$ cat config.mk
export PLATFORM = ihp-sg13g2
export DESIGN_NAME = uart_tx
export DESIGN_NICKNAME = d
export VERILOG_FILES = /design/src/rtl/uart_pkg.sv /design/src/rtl/uart_baud_gen.sv /design/src/rtl/uart_tx.sv
export SDC_FILE = /design/constraint.sdc
export NUM_CORES = 1
export LEC_CHECK = 0
export BUFFER_PORTS_ARGS = -buffer_cell sg13g2_buf_2
export CAP_MARGIN = 40
export CELL_PAD_IN_SITES_DETAIL_PLACEMENT = 0
export CELL_PAD_IN_SITES_GLOBAL_PLACEMENT = 1
export CORE_ASPECT_RATIO = 1.4
export CORE_MARGIN = 20
export CORE_UTILIZATION = 35
export CTS_BUF_LIST = sg13g2_buf_2 sg13g2_buf_4 sg13g2_buf_8
export CTS_CLUSTER_DIAMETER = 30
export DETAILED_ROUTE_END_ITERATION = 12
export HOLD_SLACK_MARGIN = 0.15
export MAX_ROUTING_LAYER = Metal4
export PLACE_DENSITY_LB_ADDON = 0.1
export SYNTH_ARGS = -nofsm -noshare
export SYNTH_HDL_FRONTEND = slang
export SYNTH_SLANG_ARGS = --single-unit
$ cat constraint.sdc
create_clock -name i_clk -period 1.74 [get_ports i_clk]
set_input_delay 0.261 -clock i_clk [delete_from_list [all_inputs] [get_ports i_clk]]
set_output_delay 0.261 -clock i_clk [all_outputs]
set_load 0.005 [all_outputs]
$ cat src/rtl/uart_pkg.sv
// Shared types and helpers for the UART blocks.
// The PARITY state exists only when UART_TX_PARITY_EN is defined.
package uart_pkg;

   localparam int DATA_WIDTH   = 8;
   localparam int CLKS_PER_BIT = 868;

   typedef enum logic [2:0] {
      IDLE,
      FETCH,
      START,
      DATA,
`ifdef UART_TX_PARITY_EN
      PARITY,
`endif
      STOP
   } tx_state_t;

   // Narrower bytes are zero-extended, which leaves the XOR unchanged.
   function automatic logic calc_even_parity(input logic [31:0] d);
      return ^d;
   endfunction

endpackage

$ cat src/rtl/uart_baud_gen.sv
// Bit-period divider: counts 0..ClksPerBit-1 and ticks on the last count.
// Held at zero while clear is high so each bit starts on a full period.
module uart_baud_gen
   import uart_pkg::*;
#(
   parameter int ClksPerBit = CLKS_PER_BIT,
   localparam int CntW = $clog2(ClksPerBit)
) (
   input  logic            clk,
   input  logic            rst_n,
   input  logic            clear,
   output logic [CntW-1:0] count,
   output logic            tick
);

   localparam logic [CntW-1:0] LastCount = CntW'(ClksPerBit - 1);

   assign tick = !clear && (count == LastCount);

   always_ff @(posedge clk or negedge rst_n) begin
      if (!rst_n)
         count <= '0;
      else if (clear || tick)
         count <= '0;
      else
         count <= count + 1'b1;
   end

endmodule

$ cat src/rtl/uart_tx.sv
// UART transmit serialiser fed by a FIFO with a one-cycle registered read.
// Define UART_TX_PARITY_EN to insert an even-parity bit after the data bits.
module uart_tx
   import uart_pkg::*;
#(
   parameter int DataWidth  = DATA_WIDTH,
   parameter int ClksPerBit = CLKS_PER_BIT,
   parameter int StopBits   = 1
) (
   input  logic                 i_clk,
   input  logic                 i_rst_n,
   input  logic                 i_fifo_empty,
   input  logic [DataWidth-1:0] i_fifo_rd_data,
   output logic                 o_fifo_rd_en,
   output logic                 o_tx,
   output logic                 o_busy,
   output logic                 o_frame_done
);

   localparam int CntW = $clog2(ClksPerBit);
   localparam int IdxW = $clog2(DataWidth + 1);
   localparam logic [IdxW-1:0] LastData = IdxW'(DataWidth - 1);
   localparam logic [IdxW-1:0] LastStop = IdxW'(StopBits - 1);
   localparam logic [CntW-1:0] PreLast  = CntW'(ClksPerBit - 2);

   tx_state_t            state;
   logic [DataWidth-1:0] shift;
   logic [DataWidth-1:0] shift_next;
   logic [IdxW-1:0]      idx;
   logic [CntW-1:0]      count;
   logic                 tick;
   logic                 clear;

   assign clear        = (state == IDLE) || (state == FETCH);
   assign shift_next   = shift >> 1;
   assign o_fifo_rd_en = i_rst_n && (state == IDLE) && !i_fifo_empty;

`ifdef UART_TX_PARITY_EN
   logic [DataWidth-1:0] byte_q;
   logic                 parity_bit;
   assign parity_bit = calc_even_parity(32'(byte_q));
`endif

   uart_baud_gen #(.ClksPerBit(ClksPerBit)) u_baud (
      .clk   (i_clk),
      .rst_n (i_rst_n),
      .clear (clear),
      .count (count),
      .tick  (tick)
   );

   always_ff @(posedge i_clk or negedge i_rst_n) begin
      if (!i_rst_n) begin
         state        <= IDLE;
         shift        <= '0;
         idx          <= '0;
         o_tx         <= 1'b1;
         o_busy       <= 1'b0;
         o_frame_done <= 1'b0;
`ifdef UART_TX_PARITY_EN
         byte_q       <= '0;
`endif
      end else begin
         // Registered pulse: raised one cycle early so it lands on the last stop cycle.
         o_frame_done <= (state == STOP) && (idx == LastStop) && (count == PreLast);
         case (state)
            IDLE: begin
               if (!i_fifo_empty) begin
                  state  <= FETCH;
                  o_busy <= 1'b1;
               end
            end
            FETCH: begin
               shift <= i_fifo_rd_data;
`ifdef UART_TX_PARITY_EN
               byte_q <= i_fifo_rd_data;
`endif
               state <= START;
               o_tx  <= 1'b0;
            end
            START: begin
               if (tick) begin
                  state <= DATA;
                  o_tx  <= shift[0];
               end
            end
            DATA: begin
               if (tick) begin
                  shift <= shift_next;
                  if (idx == LastData) begin
                     idx   <= '0;
`ifdef UART_TX_PARITY_EN
                     state <= PARITY;
                     o_tx  <= parity_bit;
`else
                     state <= STOP;
                     o_tx  <= 1'b1;
`endif
                  end else begin
                     idx  <= idx + 1'b1;
                     o_tx <= shift_next[0];
                  end
               end
            end
`ifdef UART_TX_PARITY_EN
            PARITY: begin
               if (tick) begin
                  state <= STOP;
                  o_tx  <= 1'b1;
               end
            end
`endif
            STOP: begin
               if (tick) begin
                  if (idx == LastStop) begin
                     state  <= IDLE;
                     o_busy <= 1'b0;
                     idx    <= '0;
                  end else begin
                     idx <= idx + 1'b1;
                  end
               end
            end
            default: begin
               state  <= IDLE;
               o_busy <= 1'b0;
               o_tx   <= 1'b1;
            end
         endcase
      end
   end

endmodule

Yosys cells after proc, flatten, opt, wreduce, memory -nomap -nowiden
Index checks and enable logic that the tools add are counted.

Bits in registers: 28. Bits in latches: 0. Bits in writable memories: 0. Memory bits (read-only): 0. Input port bits: 11. Output and inout bits: 4. Word-level logic and storage cells: 67. Memories kept: 0.

$add $sub $neg: 2. Multipliers: 0. Divide/modulo/power cells: 0. Order comparisons: 0. Equality and inequality tests: 13. Shift-type cells: 0. Multiplexer cells: 23. Bitwise logic cells: 2. Reductions and logical operators: 20.

Operator list (number): $eq A10 B10 Y1 const B (2); $mux W3 (6); $mux W4 (4); $pmux W8 S2 (1); $pmux W3 S5 (1); $add A10 B1 Y10 const B (1); $mux W10 (1); $mux W8 (1); $ne A2 B1 Y1 const B (4); $pmux W4 S2 (1); $eq A3 B2 Y1 const B (2); $mux W1 (6); $reduce_and A3 Y1 (2); $reduce_and A6 Y1 (1); $logic_and A1 B1 Y1 (5); $add A4 B1 Y4 const B (1); $eq A4 B3 Y1 const B (1); $logic_not A4 Y1 (1); $ne A2 B2 Y1 const B (2); $pmux W1 S4 (1); $reduce_and A4 Y1 (1); $reduce_bool A2 Y1 (2); $eq A3 B1 Y1 const B (1); $eq A3 B3 Y1 const B (1); other kinds (8) (11).

Depth between registers and ports, before layout
Gate-level depths: netlist of the first run.

Word-level depth: 6. Gate-level depth with buffers: 7. Mapped depth without buffers: 5.

Cells and area by module
From an unflattened synthesis of the first run, not the netlist that was laid out.

Cell total of the unflattened synthesis: 164. Area total of the unflattened synthesis: 2759.0 um^2.

Modules (own cells, without submodules): uart_tx (times used 1, cells an instance 118, area an instance 1902.6 um^2, sequential area each 881.8 um^2); uart_baud_gen (times used 1, cells an instance 46, area an instance 856.4 um^2, sequential area each 489.9 um^2).

Least setup slack after synthesis of the first run
No wires, ideal clock.

Kind: reg-to-reg. Start: register u_baud.count[8]. End: register shift[0]. Setup time: 0.122 ns. Arrival time: 0.966 ns. Required time: 1.618 ns. Path slack: 0.652 ns. Cell stages (with the launch flop): 8. Path buffers: 2. Period minus slack after synthesis: 1.088 ns. Path through: dfrbpq_1 -> and4_1 -> nand4_1 -> buf_4 -> nand2_2 -> and2_2 -> buf_8 -> mux2_1.

Cells in the longest elaborated chain, start to end: 4.

RTL lines: start, declared (RTL line uart_baud_gen.sv:12) `output logic [CntW-1:0] count,`; start signal, assigned (RTL line uart_baud_gen.sv:26) `count <= count + 1'b1;`; $eq A10 B10 Y1 (RTL line uart_baud_gen.sv:18) `assign tick = !clear && (count == LastCount);`; $logic_and A1 B1 Y1 (RTL line uart_baud_gen.sv:18); $ne A2 B1 Y1 (no source line); $reduce_and A2 Y1 (no source line); end signal, assigned (RTL line uart_tx.sv:74) `shift <= i_fifo_rd_data;`; end signal, assigned (RTL line uart_tx.sv:89) `shift <= shift_next;`; end, declared (RTL line uart_tx.sv:27) `logic [DataWidth-1:0] shift;`.

Every way passes these cells. A chain may end at the register's enable or synchronous reset.

Worst setup path after layout of the first run
Start: register u_baud.count[8]. End: register shift[1].

Same word-level chain as after synthesis.

==> impl_metrics.csv, run 1 <==
group,metric,value,unit
placement,place_congestion,0.5705,
worst_setup_path,crit_required,1.82,ns
outcome,status,"finished clean",
timing,setup_viol_count_final,0,
timing,drv_fanout,0,
worst_setup_path,crit_path_end_kind,"flip-flop",
clocking,clkSinkCount,28,
global_route,grt_overflow,0,
finish,diodes,0,
clocking,cts_root_buffer,"buf_4",
synthesis,syn_avg_cell_area,17.66,sq um
synthesis,ys_seq_area_share,51.78,%
floorplanning,tap_cells,0,
worst_setup_path,path_class,"flip-flop to flip-flop",
floorplanning,die_h,142.9,um
clocking,path_clk_slew,0.05,ns
clocking,cts_tree,"done",
synthesis,synth_area_leader_cell,"dfrbpq_1",
clocking,hold_buffers,0,
global_route,grt_pass1_wl,7113,um
timing,fin_skew,0.003768,ns
worst_setup_path,crit_chain,"and4_1 -> nand4_1 -> nand2_2 -> and2_2 -> mux2_1",
synthesis,synth_cells,150,
worst_setup_path,worstPathMaxFanout,8,
worst_setup_path,crit_family,"simple AND/OR/NAND/NOR gates",
synthesis,synth.top_cells.by_count,"28 x dfrbpq_1, 15 x nor2_1, 12 x mux2_1, 11 x nand2_1, 11 x o21ai_1",
routing,wl_per_cell,25.09,um
worst_setup_path,critPathBufInv,0,
placement,dp_hpwl,3394,um
finish,drive_above_1_share,13.37,%
power,powerDensity,567.0,mW/mm^2
worst_setup_path,max_stage_delay,0.35,ns
synthesis,synth-seq-cells,28,
job,maxCapViolCount,0,
timing,worst_pin_slew,0.3752,ns
finish,nNetsFinal,185,
synthesis,synth_cell_types,29,
global_route,antenna_found_initial,0,
synthesis,synth_warnings,1,
timing,fin_crit,1.377,ns
floorplanning,die_x,113.5,um
clocking,postCtsSetupRepairBufs,0,
routing,drc_errors,0,
worst_setup_path,start_kind,"flip-flop",
routing,antenna_left,0,
routing,vias,1077,
power,peakVddDrop,3080,uV
synthesis,yosysMostFrequentCell,"dfrbpq_1",
placement,io_buffers,14,
synthesis,yosys.area.top_type_share,51.78,%
global_route,track_usage,5.589,%
synthesis,syn_nets,161,
floorplanning,fp.dieArea,0.01623,sq mm
timing,fin_crit_sh,79.15,%
clocking,numCtsBuffers,5,
timing,hold_viol_final,0,
timing,max-slew-margin-rel,85.04,%
clocking,htree_levels,2,
global_route,grt_start_max_net_pins,9,
clocking,cts-resized-gates,0,
placement,pre_cts_ws,0.3854,ns
routing,routed_wl,4315,um
timing,timing.final.ws_setup,0.3628,ns
clocking,clock_latency,0.20,ns
routing,vias_per_cell,6.262,
floorplanning,core_area,0.007171,sq mm
worst_setup_path,worstPathArrival,1.46,ns
timing,max_freq,726.1,MHz
floorplanning,num_io_pins,15,
routing,first_iter_violations,56,
worst_setup_path,critPathSlowestCell,"nand4_1",
timing,setup_tns,0,ns
floorplanning,rows,26,
timing,rsz0062_at_grt,"no",
synthesis,synthTopCellsByArea,"dfrbpq_1 52%, mux2_1 8.2%, nor2_1 4.1%, o21ai_1 3.8%, xor2_1 3.3%",
clocking,clock_path_buffers,2,
floorplanning,initial_utilization,36.94,%
power,power_leakage,0.2801,uW
synthesis,ys.flop_type,"dfrbpq_1",
global_route,grt_pass1_vias,1159,
hold_path,worstHoldPathType,"input pin to flip-flop",
timing,slew_violations,0,
synthesis,syn_area,0.002649,sq mm
routing,dr.pass1.iters,4,
finish,syn_to_final_growth,7.192,%
==> sequential cells by signal, summed over array words and instances (netlist names) <==
signal / count
o_frame_done: 1
o_busy: 1
u_baud.count: 10
shift: 8
idx: 4
o_tx: 1
state: 3
==> worst register-to-register path: stages (launching register included) <==
cell and delay [ns]:
dfrbpq_1 0.21, and4_1 0.20, nand4_1 0.35, nand2_2 0.12, and2_2 0.20, mux2_1 0.19
==> cell families after synthesis <==
kind of cell | synth area share (%)
muxes | 8.219
AOI/OAI and AO/OA | 6.849
DFF | 51.78
and+or+nand+nor | 22.88
buffers and inverters | 4.247
xor gates and xnor gates | 6.027
==> final timing paths <==
path,from,endpoint,slack (ns),cells after the start
setup / recovery,u_baud.count[8]$_DFF_PN0_,shift[1]$_DFFE_PN0P_,0.36,5
hold / removal,i_fifo_rd_data[7],shift[7]$_DFFE_PN0P_,0.24,3
setup reg to reg,u_baud.count[8]$_DFF_PN0_,shift[1]$_DFFE_PN0P_,0.36,5
hold reg to reg,idx[2]$_DFFE_PN0P_,idx[2]$_DFFE_PN0P_,0.31,1
max in group asynchronous,i_rst_n,shift[0]$_DFFE_PN0P_,0.90,3
min in group asynchronous,i_rst_n,u_baud.count[6]$_DFF_PN0_,0.29,1
==> placed cells by master, fill, tap and decap left out, types with 2 or more instances in the layout <==
cell type / count
nand2_1: 11
and2_1: 4
and4_1: 2
nand3_1: 7
nand2b_1: 4
nor3_1: 5
buf_4: 5
nand4_1: 3
or2_1: 2
mux2_1: 12
buf_2: 14
dfrbpq_1: 28
xnor2_1: 5
nor4_1: 4
xor2_1: 6
inv_1: 7
nor2b_1: 4
nor2_1: 15
a21oi_1: 6
o21ai_1: 11
buf_1: 9
==> through the flow <==
stage	cell area (sq um)	hold WS, ns	instances	utilization (%)	total power [uW]
final	2840	0.2394	172	39.60	1610
after global routing	2840	0.2319	172	39.60	1699
after CTS	2840	0.2358	172	39.60	1627
after detailed placement	2767	0.2969	167	38.59	1390
after global placement	2767	0.2839	167	38.59	1385
after floorplan	2649	0.2711	150	-	1311
==> cell type report <==
| type | count | area, sq um |
|---|---|---|
| timing repair buffer | 23 | 192.3 |
| sequential | 28 | 1372 |
| multi-input combinational | 109 | 1165 |
| fill | 463 | 4331 |
| inverter | 7 | 38.10 |
| clock buffer | 5 | 72.58 |
==> power by group <==
group          internal [uW]  switching, uW
clock                    106            130
combinational            142            120
sequential              1040           72.4
total                   1290            322
==> routing by layer <==
layer   GRT usage [%]  up-vias  wire (um)
Metal5              -        -          0
Metal4         0.1204        0         57
Metal2          10.74      487       2517
Metal1              -      580          -
Metal3          5.825       10       1740
No activity file was read; power rests on OpenSTA's default activity.
==> inputs of run 2 (changes only) <==
clock period = 1.14 ns   (was 1.74 ns; I/O delays follow)
==> impl_metrics.csv, run 2 (synthesis results as in run 1) <==
group,metric,value,unit
outcome,status,"finished clean",
timing,rsz0062_at_grt,"yes",
timing,whs,0.2003,ns
global_route,grt_overflow,0,
worst_setup_path,start_kind,"flip-flop",
routing,wl_per_cell,22.91,um
placement,place_congestion,0.5751,
worst_setup_path,worstPathArrival,1.20,ns
floorplanning,num_io_pins,15,
worst_setup_path,worstPathMaxFanout,8,
clocking,clock_latency,0.20,ns
placement,pre_cts_ws,-0.05914,ns
clocking,clkSinkCount,28,
worst_setup_path,r2r_start,"u_baud.count[9]$_DFF_PN0_",
routing,antenna_left,0,
clocking,cts_tree,"done",
finish,largest_registers,"u_baud.count: 10 flops, shift: 8 flops, idx: 4 flops",
timing,fin_crit,1.116,ns
timing,fin_crit_sh,97.87,%
power,power_leakage,0.2645,uW
hold_path,worstHoldPathType,"input pin to async pin",
global_route,grt_start_max_net_pins,9,
floorplanning,die_x,113.5,um
timing,worst_pin_slew,0.2332,ns
worst_setup_path,reg2reg_depth,6,
routing,vias_per_cell,5.821,
clocking,numCtsBuffers,5,
finish,largest_reg_flops,10,
timing,max_freq,896.3,MHz
job,maxCapViolCount,0,
floorplanning,core_area,0.007171,sq mm
routing,dr.pass1.iters,4,
timing,max-slew-margin-rel,90.70,%
finish,stdcell_area,0.003133,sq mm
worst_setup_path,crit_family,"simple AND/OR/NAND/NOR gates",
timing,hold_viol_final,0,
floorplanning,tap_cells,0,
global_route,grt_pass1_vias,1227,
finish,largest_register,"u_baud.count",
timing,fin_skew,0.002024,ns
finish,layout_commonest_cell,"buf_1",
timing,timing.final.ws_setup,0.02434,ns
finish,drive_above_1_share,18.41,%
worst_setup_path,r2r_slack,0.02,ns
clocking,path_clk_slew,0.05,ns
worst_setup_path,critPathSlowestCell,"dfrbpq_1",
floorplanning,fp.dieArea,0.01623,sq mm
routing,routed_wl,4604,um
timing,slew_violations,0,
finish,finalNonFillerCells,201,
placement,dp.cells,187,
worst_setup_path,crit_chain,"and4_1 -> nand4_1 -> buf_2 -> nand2_2 -> and2_2 -> mux2_1",
finish,most-common-layout-cells,"29 x buf_1, 27 x dfrbpq_1, 20 x buf_2",
clocking,htree_levels,2,
worst_setup_path,critPathBufInv,1,
power,peakVddDrop,8473,uV
clocking,clock_path_buffers,2,
timing,setup_viol_count_final,0,
global_route,antenna_found_initial,0,
floorplanning,initial_utilization,36.94,%
routing,drc_errors,0,
placement,dp_hpwl,3543,um
floorplanning,rows,26,
worst_setup_path,r2r-end,"shift[4]$_DFFE_PN0P_",
routing,vias,1170,
finish,syn_to_final_growth,18.29,%
global_route,grt_pass1_wl,7459,um
worst_setup_path,max_stage_delay,0.19,ns
finish,nNetsFinal,214,
worst_setup_path,crit_required,1.22,ns
global_route,track_usage,5.959,%
placement,io_buffers,14,
timing,drv_fanout,0,
clocking,cts_root_buffer,"buf_4",
power,powerDensity,813.5,mW/mm^2
finish,diodes,0,
worst_setup_path,path_class,"flip-flop to flip-flop",
routing,first_iter_violations,42,
worst_setup_path,crit_path_end_kind,"flip-flop",
floorplanning,die_h,142.9,um
placement,placed_area,0.002934,sq mm
-- run 2: layout make-up --
| class | count | area (sq um) |
|---|---|---|
| fill | 450 | 4037 |
| sequential | 28 | 1374 |
| multi-input combinational | 109 | 1203 |
| timing repair buffer | 52 | 446.3 |
| clock buffer | 5 | 72.58 |
| inverter | 7 | 38.10 |
-- run 2: how the worst max path moves through the flow --
| stage | from | to | depth (start not counted) |
|---|---|---|---|
| CTS | state[0]$_DFFE_PN0P_ | o_fifo_rd_en | 5 |
| floorplan | u_baud.count[8]$_DFF_PN0_ | shift[0]$_DFFE_PN0P_ | 7 |
| global placement | u_baud.count[8]$_DFF_PN0_ | shift[6]$_DFFE_PN0P_ | 5 |
| finish | u_baud.count[9]$_DFF_PN0_ | shift[4]$_DFFE_PN0P_ | 6 |
| global route | u_baud.count[9]$_DFF_PN0_ | shift[6]$_DFFE_PN0P_ | 6 |
| detailed placement | u_baud.count[8]$_DFF_PN0_ | shift[3]$_DFFE_PN0P_ | 5 |
-- run 2: stage by stage --
stage	TNS [ns]	power (uW)	utilization, %
floorplan	0	2001	-
detailed placement	-0.4383	2176	40.92
finish	0	2549	43.70
global route	-0.3803	2682	43.70
CTS	0	2559	42.48
global placement	0	2169	40.92
-- run 2: worst register-to-register path, stage by stage (launching register included) --
cell and delay [ns]:
dfrbpq_1 0.19, and4_1 0.17, nand4_1 0.11, buf_2 0.12
nand2_2 0.04, and2_2 0.17, mux2_1 0.19
-- run 2: repair_timing --
item,in CTS,in global routing
hold buffers,1,0
gates cloned,0,0
pin swaps,1,4
setup buffers,2,6
endpoints found under the setup margin,10,17
gates resized for setup,2,8
endpoints found under the hold margin,1,0
-- run 2: layer usage --
| metal | vias to the layer above | track usage (%) | routed length (um) |
|---|---|---|---|
| Metal5 | - | - | 0 |
| Metal4 | 0 | 0 | 41 |
| Metal3 | 13 | 6.165 | 1810 |
| Metal2 | 519 | 11.65 | 2752 |
| Metal1 | 638 | - | - |
-- run 2: where the power goes --
group	internal [uW]	total, uW	switching (uW)
Sequential	1590	1660	72.4
Combinational	278	522	244
Clock	163	368	206
Total	2030	2550	522
==> inputs of run 3 (changes only) <==
CORE_ASPECT_RATIO = 0.75   (was 1.4)
CORE_UTILIZATION = 44   (was 35)
==> impl_metrics.csv, run 3 (synthesis results as in run 1) <==
group,metric,value,unit
worst_setup_path,r2r_start,"u_baud.count[8]$_DFF_PN0_",
routing,drc_errors,0,
routing,first_iter_violations,28,
timing,setup_tns,0,ns
clocking,clock_latency,0.20,ns
finish,largest_reg_flops,10,
routing,antenna_left,0,
finish,most-common-layout-cells,"28 x buf_1, 27 x dfrbpq_1, 19 x buf_2",
worst_setup_path,cp-startpoint,"u_baud.count[8]$_DFF_PN0_",
power,power_leakage,0.1738,uW
global_route,grt_start_max_net_pins,9,
global_route,grt_use_metal2,11.17,%
finish,register_area,0.001374,sq mm
timing,drv_fanout,0,
timing,max_freq,885.8,MHz
worst_setup_path,reg2reg_depth,6,
placement,place_congestion,0.5684,
timing,setup_viol_count_final,0,
outcome,status,"finished clean",
worst_setup_path,critPathSlowestCell,"dfrbpq_1",
power,powerDensity,805.5,mW/mm^2
finish,layout_commonest_cell,"buf_1",
worst_setup_path,worstSetupEndpoint,"shift[3]$_DFFE_PN0P_",
floorplanning,die_x,129.6,um
worst_setup_path,r2r_slack,0.01,ns
global_route,track_usage,6.545,%
timing,max-slew-margin-rel,91.10,%
routing,vias,1169,
finish,drive_above_1_share,23.50,%
routing,wl_metal2,2417,um
floorplanning,num_io_pins,15,
global_route,busiest_layer,"Metal2",
routing,wl_per_cell,22.50,um
global_route,grt_pass1_vias,1256,
placement,dp_hpwl,3347,um
floorplanning,fp.dieArea,0.01389,sq mm
floorplanning,die_h,107.2,um
global_route,antenna_found_initial,0,
worst_setup_path,worstPathArrival,1.21,ns
global_route,grt_overflow,0,
timing,fin_skew,0.006120,ns
timing,fin_crit_sh,99.03,%
finish,nNetsFinal,213,
clocking,cts_root_buffer,"buf_4",
clocking,htree_levels,2,
finish,fillers,330,
clocking,path_clk_slew,0.05,ns
placement,io_buffers,14,
timing,fin_crit,1.129,ns
worst_setup_path,crit_path_end_kind,"flip-flop",
power,peakVddDrop,7941,uV
routing,metal4_length,41,um
timing,hold_viol_final,0,
clocking,clkSinkCount,28,
routing,wl_metal3,2041,um
global_route,grt_util_metal3,7.992,%
worst_setup_path,crit_family,"simple AND/OR/NAND/NOR gates",
finish,diodes,0,
worst_setup_path,worstPathMaxFanout,8,
worst_setup_path,max_stage_delay,0.19,ns
job,maxCapViolCount,0,
timing,rsz0062_at_grt,"yes",
timing,slew_violations,0,
worst_setup_path,path_class,"flip-flop to flip-flop",
floorplanning,tap_cells,0,
timing,worst_pin_slew,0.2232,ns
worst_setup_path,crit_required,1.22,ns
worst_setup_path,start_kind,"flip-flop",
floorplanning,core_area,0.005737,sq mm
hold_path,worstHoldPathType,"input pin to async pin",
finish,multi_input_area,0.001254,sq mm
routing,vias_per_cell,5.845,
worst_setup_path,crit_cells,6,
finish,syn_to_final_growth,20.14,%
clocking,numCtsBuffers,5,
worst_setup_path,r2r-end,"shift[3]$_DFFE_PN0P_",
global_route,metal4_usage,0,%
floorplanning,initial_utilization,46.17,%
clocking,cts_tree,"done",
worst_setup_path,critPathBufInv,1,
floorplanning,rows,17,
routing,dr.pass1.iters,4,
worst_setup_path,crit_chain,"and4_1 -> nand4_1 -> buf_4 -> nand2_2 -> and2_2 -> mux2_1",
routing,routed_wl,4500,um
clocking,clock_path_buffers,2,
power,p_total,2563,uW
global_route,grt_pass1_wl,7243,um
finish,largest_registers,"u_baud.count: 10 flops, shift: 8 flops, idx: 4 flops",
finish,largest_register,"u_baud.count",
-- run 3: cell type report --
type / count / area share [%]
Timing Repair Buffer: 51 / 13.97
Multi-Input combinational cell: 109 / 39.40
Sequential cell: 28 / 43.16
Clock buffer: 5 / 2.280
Inverter: 7 / 1.197
-- run 3: worst min path at each step --
stage | endpoint | slack [ns] | cells past startpoint | start
2_1_floorplan | idx[0]$_DFFE_PN0P_ | 0.27 | 0 | i_rst_n
3_3_place_gp | idx[2]$_DFFE_PN0P_ | 0.29 | 1 | idx[2]$_DFFE_PN0P_
3_5_place_dp | idx[2]$_DFFE_PN0P_ | 0.29 | 1 | idx[2]$_DFFE_PN0P_
4_1_cts | shift[0]$_DFFE_PN0P_ | 0.19 | 1 | i_rst_n
5_1_grt | shift[0]$_DFFE_PN0P_ | 0.19 | 1 | i_rst_n
6_report | shift[0]$_DFFE_PN0P_ | 0.19 | 1 | i_rst_n
-- run 3: where the power goes --
group,internal (uW),switching (uW)
combinational,270,247
sequential,1590,91.0
clock,162,203
total,2020,541
-- run 3: per-layer routing --
layer	vias to the layer above	share of wire, %
Metal1	636	-
Metal2	522	54
Metal3	11	45
Metal4	0	0.91
Metal5	-	0
-- run 3: through the flow --
| step | hold WS (ns) | setup slack, ns | area [sq um] | instances | util, % |
|---|---|---|---|---|---|
| 2_1_floorplan | 0.2680 | 0.05201 | 2649 | 150 | - |
| 3_3_place_gp | 0.2855 | 0.03026 | 2921 | 185 | 50.92 |
| 3_5_place_dp | 0.2940 | -0.02206 | 2921 | 185 | 50.92 |
| 4_1_cts | 0.1887 | -0.0005569 | 3034 | 193 | 52.88 |
| 5_1_grt | 0.1867 | -0.07962 | 3182 | 200 | 55.47 |
| 6_report | 0.1907 | 0.01108 | 3182 | 200 | 55.47 |
-- run 3: repair_timing --
| action | in CTS | in global routing |
|---|---|---|
| setup buffers | 2 | 7 |
| pin swaps | 3 | 16 |
| endpoints found under the hold margin | 1 | 0 |
| hold buffers | 1 | 0 |
| resized for setup | 1 | 20 |
| endpoints found under the setup margin | 8 | 17 |
